===== src/rtl/matmul_seq_ctrl.sv =====
// rtl/matmul_seq_ctrl.sv - i/j/k loop sequencer feeding operand addresses to the FP MAC
module matmul_seq_ctrl #(
  parameter int DIM_W  = 32,
  parameter int ADDR_W = 16
) (
  input  logic              i_clk,
  input  logic              i_reset,
  input  logic              i_start,
  input  logic [DIM_W-1:0]  i_num_i,
  input  logic [DIM_W-1:0]  i_num_j,
  input  logic [DIM_W-1:0]  i_num_k,
  output logic              o_op_valid,
  input  logic              i_op_ready,
  output logic [ADDR_W-1:0] o_a_addr,
  output logic [ADDR_W-1:0] o_b_addr,
  output logic              o_op_first,
  output logic              o_op_last,
  input  logic              i_acc_valid,
  output logic              o_c_we,
  output logic [ADDR_W-1:0] o_c_addr,
  output logic              o_busy,
  output logic              o_done,
  output logic              o_err
);

  typedef enum logic [2:0] {S_IDLE, S_ISSUE, S_WAIT_ACC, S_WRITE, S_DONE} state_t;

  localparam logic [DIM_W-1:0] ONE = DIM_W'(1);

  state_t            r_state;
  state_t            w_next;
  logic [DIM_W-1:0]  r_ni, r_nj, r_nk;
  logic [DIM_W-1:0]  r_i, r_j, r_k;
  logic              r_err;

  logic              w_k_last, w_j_last, w_i_last, w_xfer, w_any_zero;
  logic [ADDR_W-1:0] w_a_addr, w_b_addr, w_c_addr;

  assign w_k_last   = (r_k == r_nk - ONE);
  assign w_j_last   = (r_j == r_nj - ONE);
  assign w_i_last   = (r_i == r_ni - ONE);
  assign w_xfer     = (r_state == S_ISSUE) && i_op_ready;
  assign w_any_zero = (i_num_i == '0) || (i_num_j == '0) || (i_num_k == '0);

  // Modular arithmetic: the low ADDR_W bits of the full product/sum are all we keep.
  assign w_a_addr = ADDR_W'(r_i * r_nk + r_k);
  assign w_b_addr = ADDR_W'(r_k * r_nj + r_j);
  assign w_c_addr = ADDR_W'(r_i * r_nj + r_j);

  always_ff @(posedge i_clk or posedge i_reset) begin
    if (i_reset) r_state <= S_IDLE;
    else         r_state <= w_next;
  end

  always_comb begin
    w_next = r_state;
    case (r_state)
      S_IDLE:     if (i_start) w_next = w_any_zero ? S_DONE : S_ISSUE;
      S_ISSUE:    if (w_xfer && w_k_last) w_next = S_WAIT_ACC;
      S_WAIT_ACC: if (i_acc_valid) w_next = S_WRITE;
      S_WRITE:    w_next = (w_i_last && w_j_last) ? S_DONE : S_ISSUE;
      S_DONE:     w_next = S_IDLE;
      default:    w_next = S_IDLE;
    endcase
  end

  always_ff @(posedge i_clk or posedge i_reset) begin
    if (i_reset) begin
      r_ni  <= '0;
      r_nj  <= '0;
      r_nk  <= '0;
      r_i   <= '0;
      r_j   <= '0;
      r_k   <= '0;
      r_err <= 1'b0;
    end else begin
      case (r_state)
        S_IDLE: begin
          if (i_start) begin
            r_ni  <= i_num_i;
            r_nj  <= i_num_j;
            r_nk  <= i_num_k;
            r_i   <= '0;
            r_j   <= '0;
            r_k   <= '0;
            r_err <= 1'b0;
          end
        end
        S_ISSUE: begin
          if (w_xfer) r_k <= w_k_last ? '0 : r_k + ONE;
        end
        S_WRITE: begin
          if (w_j_last) begin
            r_j <= '0;
            r_i <= r_i + ONE;
          end else begin
            r_j <= r_j + ONE;
          end
        end
        default: ;
      endcase
      // A stray result overrides a same-cycle clear from start.
      if (i_acc_valid && (r_state != S_WAIT_ACC)) r_err <= 1'b1;
    end
  end

  always_comb begin
    o_op_valid = 1'b0;
    o_a_addr   = '0;
    o_b_addr   = '0;
    o_op_first = 1'b0;
    o_op_last  = 1'b0;
    o_c_we     = 1'b0;
    o_c_addr   = '0;
    o_done     = 1'b0;
    o_busy     = (r_state != S_IDLE);
    o_err      = r_err;
    case (r_state)
      S_ISSUE: begin
        o_op_valid = 1'b1;
        o_a_addr   = w_a_addr;
        o_b_addr   = w_b_addr;
        o_op_first = (r_k == '0);
        o_op_last  = w_k_last;
      end
      S_WRITE: begin
        o_c_we   = 1'b1;
        o_c_addr = w_c_addr;
      end
      S_DONE:  o_done = 1'b1;
      default: ;
    endcase
  end

endmodule


===== config.mk =====
export PLATFORM = asap7
export DESIGN_NAME = matmul_seq_ctrl
export DESIGN_NICKNAME = d
export VERILOG_FILES = /design/src/rtl/matmul_seq_ctrl.sv
export SDC_FILE = /design/constraint.sdc
export NUM_CORES = 2
export LEC_CHECK = 0
export BUFFER_PORTS_ARGS = -buffer_cell BUFx4_ASAP7_75t_R
export CAP_MARGIN = 40
export CORE_MARGIN = 1.5
export CORE_UTILIZATION = 60
export CORNER = BC
export CTS_BUF_LIST = BUFx4_ASAP7_75t_R BUFx8_ASAP7_75t_R
export DETAILED_ROUTE_END_ITERATION = 12
export PLACE_DENSITY = 0.82
export SETUP_SLACK_MARGIN = 2.0
export SYNTH_ARGS = -nofsm -noshare
export SYNTH_HDL_FRONTEND = slang
export SYNTH_SLANG_ARGS = --single-unit

===== constraint.sdc =====
# times in ps, capacitances in fF
create_clock -name i_clk -period 1293 [get_ports i_clk]
set_input_delay 193.95 -clock i_clk [delete_from_list [all_inputs] [get_ports i_clk]]
set_output_delay 193.95 -clock i_clk [all_outputs]
set_load 2 [all_outputs]

## After elaboration in Yosys (flattened, before gate mapping)

Cells that the tools add are included.

| word-level totals | value |
|---|---|
| memory bits (writable) | 0 |
| latch bits | 0 |
| memories kept | 0 |
| register bits after elaboration | 196 |
| output and inout bits | 55 |
| ROM bits | 0 |

| cells by class | value |
|---|---|
| reduce and logical (&&, ||, !) cells | 22 |
| add/subtract/negate cells | 9 |
| bitwise gates (word level) | 0 |
| muxes and demuxes | 25 |
| equal/unequal tests | 13 |
| shifts and indexed selects | 0 |
| div/mod/pow operators | 0 |
| multipliers | 3 |
| magnitude comparators | 0 |

Operator list:

| operator | count |
|---|---|
| one-hot mux 32 bit (2 select lines) | 3 |
| two-way mux 32 bit | 5 |
| zero test 32 bit | 4 |
| adder 32 x 1 -> 32 bit, second input constant | 3 |
| == test 32 bit | 3 |
| multiplier 32 x 32 -> 16 bit | 3 |
| subtractor 32 x 1 -> 32 bit, second input constant | 3 |
| adder 16 bit | 3 |
| two-way mux 16 bit | 3 |
| two-way mux 3 bit | 5 |
| one-hot mux 3 bit (4 select lines) | 1 |
| AND reduction 3 bit | 3 |
| two-way mux 1 bit | 8 |
| != test 2 bit, second input constant | 4 |
| nonzero test 2 bit | 4 |
| == test 3 x 2 -> 1 bit, second input constant | 2 |
| AND reduction 2 bit | 3 |
| logical AND 1 bit | 4 |
| == test 3 x 1 -> 1 bit, second input constant | 1 |
| == test 3 bit, second input constant | 1 |
| zero test 3 bit | 1 |
| != test 3 x 2 -> 1 bit, second input constant | 1 |
| nonzero test 3 bit | 1 |
| logical OR 1 bit | 2 |
| != test 2 x 1 -> 1 bit, second input constant | 1 |

## Logic depth before layout (Yosys ltp)

| logic depth | value |
|---|---|
| depth after elaboration | 6 |
| gate-level depth with buffers | 26 |

## Worst setup path before layout

Ideal clock, no wire load.

| timing path | value |
|---|---|
| kind | register to output |
| from | register r_k[1] |
| to | output o_b_addr[15] |
| stages on the path, launching flop included | 23 |
| required time | 1099.0 ps |
| data arrival time | 648.5 ps |
| path buffers | 4 |
| setup slack | 450.6 ps |
| cell sequence | DFFASRHQNx1 -> BUFx2 -> BUFx2 -> BUFx2 -> BUFx2 -> NOR2x1 -> FAx1 -> INVx1 -> FAx1 -> OR3x1 -> FAx1 -> AND2x2 -> FAx1 -> OR2x2 -> OA31x2 -> OA211x2 -> AO222x2 -> AO31x2 -> OA211x2 -> AO21x1 -> MAJx2 -> XNOR2x2 -> AND2x2 |

| between the ends | value |
|---|---|
| word-level cells in the longest chain between the ends | 3 |

Ends and longest elaborated chain:

| element | line | text |
|---|---|---|
| start: declaration | 33 | `logic [DIM_W-1:0] r_i, r_j, r_k;` |
| start signal: assignment | 90 | `if (w_xfer) r_k <= w_k_last ? '0 : r_k + ONE;` |
| multiplier 32 x 32 -> 16 bit | 47 | `assign w_b_addr = ADDR_W'(r_k * r_nj + r_j);` |
| adder 16 bit | 47 |  |
| two-way mux 16 bit | 118 | `case (r_state)` |
| end: declaration | 15 | `output logic [ADDR_W-1:0] o_b_addr,` |

No other way between the ends.

## Worst setup path after layout

| timing path | value |
|---|---|
| from | register r_k[3] |
| to | output o_b_addr[14] |

Same word-level chain as after synthesis.

==> metrics <==
Core Area a little over 600 um2; Netlist cell types 41; Slew @ Worst Pin 180.3 ps; register area share after synthesis ~20%; RSZ-0062 raised after global routing no; min cycle time layout around 990 ps; largest cells by area after synthesis DFFASRHQNx1 (20%), FAx1 (15%), XNOR2x2 (11%); Clk pin slew, worst setup/hold paths 15 ps; asr flop ratio synth 100.0%; Area Growth Syn to Fin 6.647%; area occupied by multi-input gates around 270 um2; total track usage 12.73%; antenna-violating nets left 0; most common cell in the netlist NOR2x1; setup bufs post-CTS 0; drt first pass iters 6; Num CTS Buffers 17; drt via density 7.770; Bufs on Longest Clock Path 2; CTS Root Cell BUFx8; Iter 0 DRT Violations 671; first-pass GRT wire length between 10 and 15 mm; CP Cell Sequence NOR2x1 -> FAx1 -> XNOR2x2 -> XNOR2x2 -> OR4x1 -> FAx1 -> AND2x2 -> FAx1 -> INVx1 -> FAx1 -> MAJx2 -> MAJx2 -> MAJx2 -> OA21x2 -> MAJx2 -> MAJx2 -> XNOR2x2 -> AND2x2 -> BUFx4; kind of critical path flip-flop to output pin; cts repair resizes 0; # diodes 0; share of cells above drive strength 1 35.11%; Synth Area per Inst around 0.13 um2; TritonCTS Sinks between 150 and 200; M4 WL 1.214 mm; CTS hold repair buffers 0; final setup violation count 0; Top Ports 156; Leakage roughly 0.26 uW; Comb pwr share 72.0%; Residual DRC 0; Register Area roughly 74 um2; gpl congestion 0.6138; Fill cells between 3000 and 4000; yosys warns 1; max_cap viols 0; initial core utilization 60.81%; TritonCTS clock tree built; Cells after DPL 3315; clock skew after layout 6.186 ps; clock network fraction of design power 7.4%; sw power ~1000 uW; Yosys top cell area share 20.02%; wire length per cell 2.445 um; Crit Path Max Fanout 19; WL M2 2.646 mm; total grt overflow 0; WL final between 8 and 9 mm; H-tree levels 4; largest net degree at the start of global routing 102; PwrDens 5626 nW/um2; crit path DAT 791 ps; status finished, final reports clean; Crit path top cell by count MAJx2; Post-Layout Cell Count 3349; vias in the first global route 24670; predominant post-synthesis flop cell DFFASRHQNx1; IO Port Bufs 155; Die Width 27.87 um; Max VDD drop between 3 and 4 mV; CP required 1099 ps; Reg power frac 20.6%; Max Fclk 1015 MHz; vias ~26000; period utilization 76.20%; worst r2r path cells 15; Worst path max stage delay between 100 and 150 ps; area leader, netlist DFFASRHQNx1; nets 3527; switching portion of total power between 40% and 50%; synth cell count leaders NOR2x1 (371), INVx1 (330), FAx1 (272); Yosys reg bits between 150 and 200; endpoints failing hold 0; hold depth 1; final core utilization 64.85%; mapped cell area ~370 um2; Core Rows 91; Slowest cell on crit path FAx1; worst rel slew slack 43.67%; die area approximately 800 um2; chip height 27.87 um; Int Power 1217 uW; Hold Crit Class flip-flop to flip-flop; Detailed Place HPWL 6.408 mm; Synth Instances 2949; total negative slack 0 ps; Startpoint Class flip-flop; worst skew pair latency 53 ps; M3 WL post-DR 4.172 mm; Highest Signal Layer M5; fin. max-slew vios 0; Setup crit end kind output pin
## power groups by stage
stage               clock, uW  sequential [uW]  combinational, uW
global placement            0              471               1550
floorplan                   0              344               1510
CTS                       165              461               1590
detailed placement          0              465               1590
finish                    165              459               1600
global route              171              464               1670
## worst max-delay path: cells and delay by family, from the launching register on
family	cells	cell delay, ps
buffers and inverters	2	38
flip-flops	1	109
adder cells (fa/ha/maj)	9	381
AO/OA/AOI/OAI	1	19
XOR/XNOR	3	81
AND/OR/NAND/NOR	4	104
## routing by layer
layer,vias to the layer above,GRT usage [%]
M1,9069,-
M2,14700,29.66
M3,2102,26.74
M4,153,3.712
M5,0,1.923
M6,0,0
M7,-,0
## path summary, 6_finish.rpt
path                         start  slack (ps)      endpoint
hold reg to reg            r_i[21]          45       r_i[21]
setup / recovery            r_k[3]         308  o_b_addr[14]
min in group asynchronous  i_reset         155      r_ni[31]
hold / removal             r_i[21]          45       r_i[21]
setup reg to reg           r_nj[0]         658       r_i[28]
max in group asynchronous  i_reset        1019        r_j[4]
## through the flow
stage / area [um2] / worst slack, ps / hold slack, ps / power, uW
4_1_cts: 395.4 / 293.4 / 44.63 / 2220
3_5_place_dp: 390.4 / 350.5 / 44.39 / 2057
6_report: 395.8 / 307.7 / 44.62 / 2227
3_3_place_gp: 388.4 / 363.8 / 44.22 / 2025
2_1_floorplan: 379.7 / 450.6 / 42.21 / 1852
5_1_grt: 395.8 / 282.9 / 46.29 / 2300
## sequential cells by signal, summed over array words and instances (netlist names)
| register | cells |
|---|---|
| o_err | 1 |
| r_nk | 32 |
| r_nj | 32 |
| r_i | 32 |
| r_j | 32 |
| r_ni | 32 |
| r_k | 32 |
| r_state | 3 |
## placed cells by master, fill, tap and decap left out, types with 3 or more instances in the layout
master / instances
NOR2x1: 371
INVx1: 329
FAx1: 272
XNOR2x2: 266
DFFASRHQNx1: 196
TIEHIx1: 196
OA21x2: 168
BUFx4: 155
NAND2x1: 145
OR2x2: 144
XOR2x2: 121
OR3x1: 107
AND2x2: 106
AO21x1: 97
AND3x1: 91
OAI21x1: 75
MAJx2: 55
OR4x1: 46
AND4x1: 36
OR5x1: 26
AND5x1: 20
BUFx8: 20
OA211x2: 19
BUFx3: 18
AO32x1: 16
AOI21x1: 11
BUFx6f: 7
INVx5: 5
AOI211x1: 4
AOI22x1: 4
AO221x1: 4
NOR3x1: 3
OAI22x1: 3
OA22x2: 3
OR3x2: 3
INVx3: 3
## cells by family after synthesis
family	count (synthesis)	synth area share, %
xor gates and xnor gates	387	16.72
and+or+nand+nor	1101	26.75
AOI/OAI and AO/OA	412	11.84
adders and majority gates	327	16.90
DFF	196	20.02
buffers and inverters	525	7.751
other	1	0.01179
## layout make-up
type	count	share of cell area, %
clock buffer	20	0.8840
clock inverter	12	0.3868
inverter	330	3.654
multi-input combinational	2227	67.73
sequential	196	18.77
tap	182	1.341
tie	196	2.166
timing repair buffer	186	5.065
(Power assumes the default switching activity.)
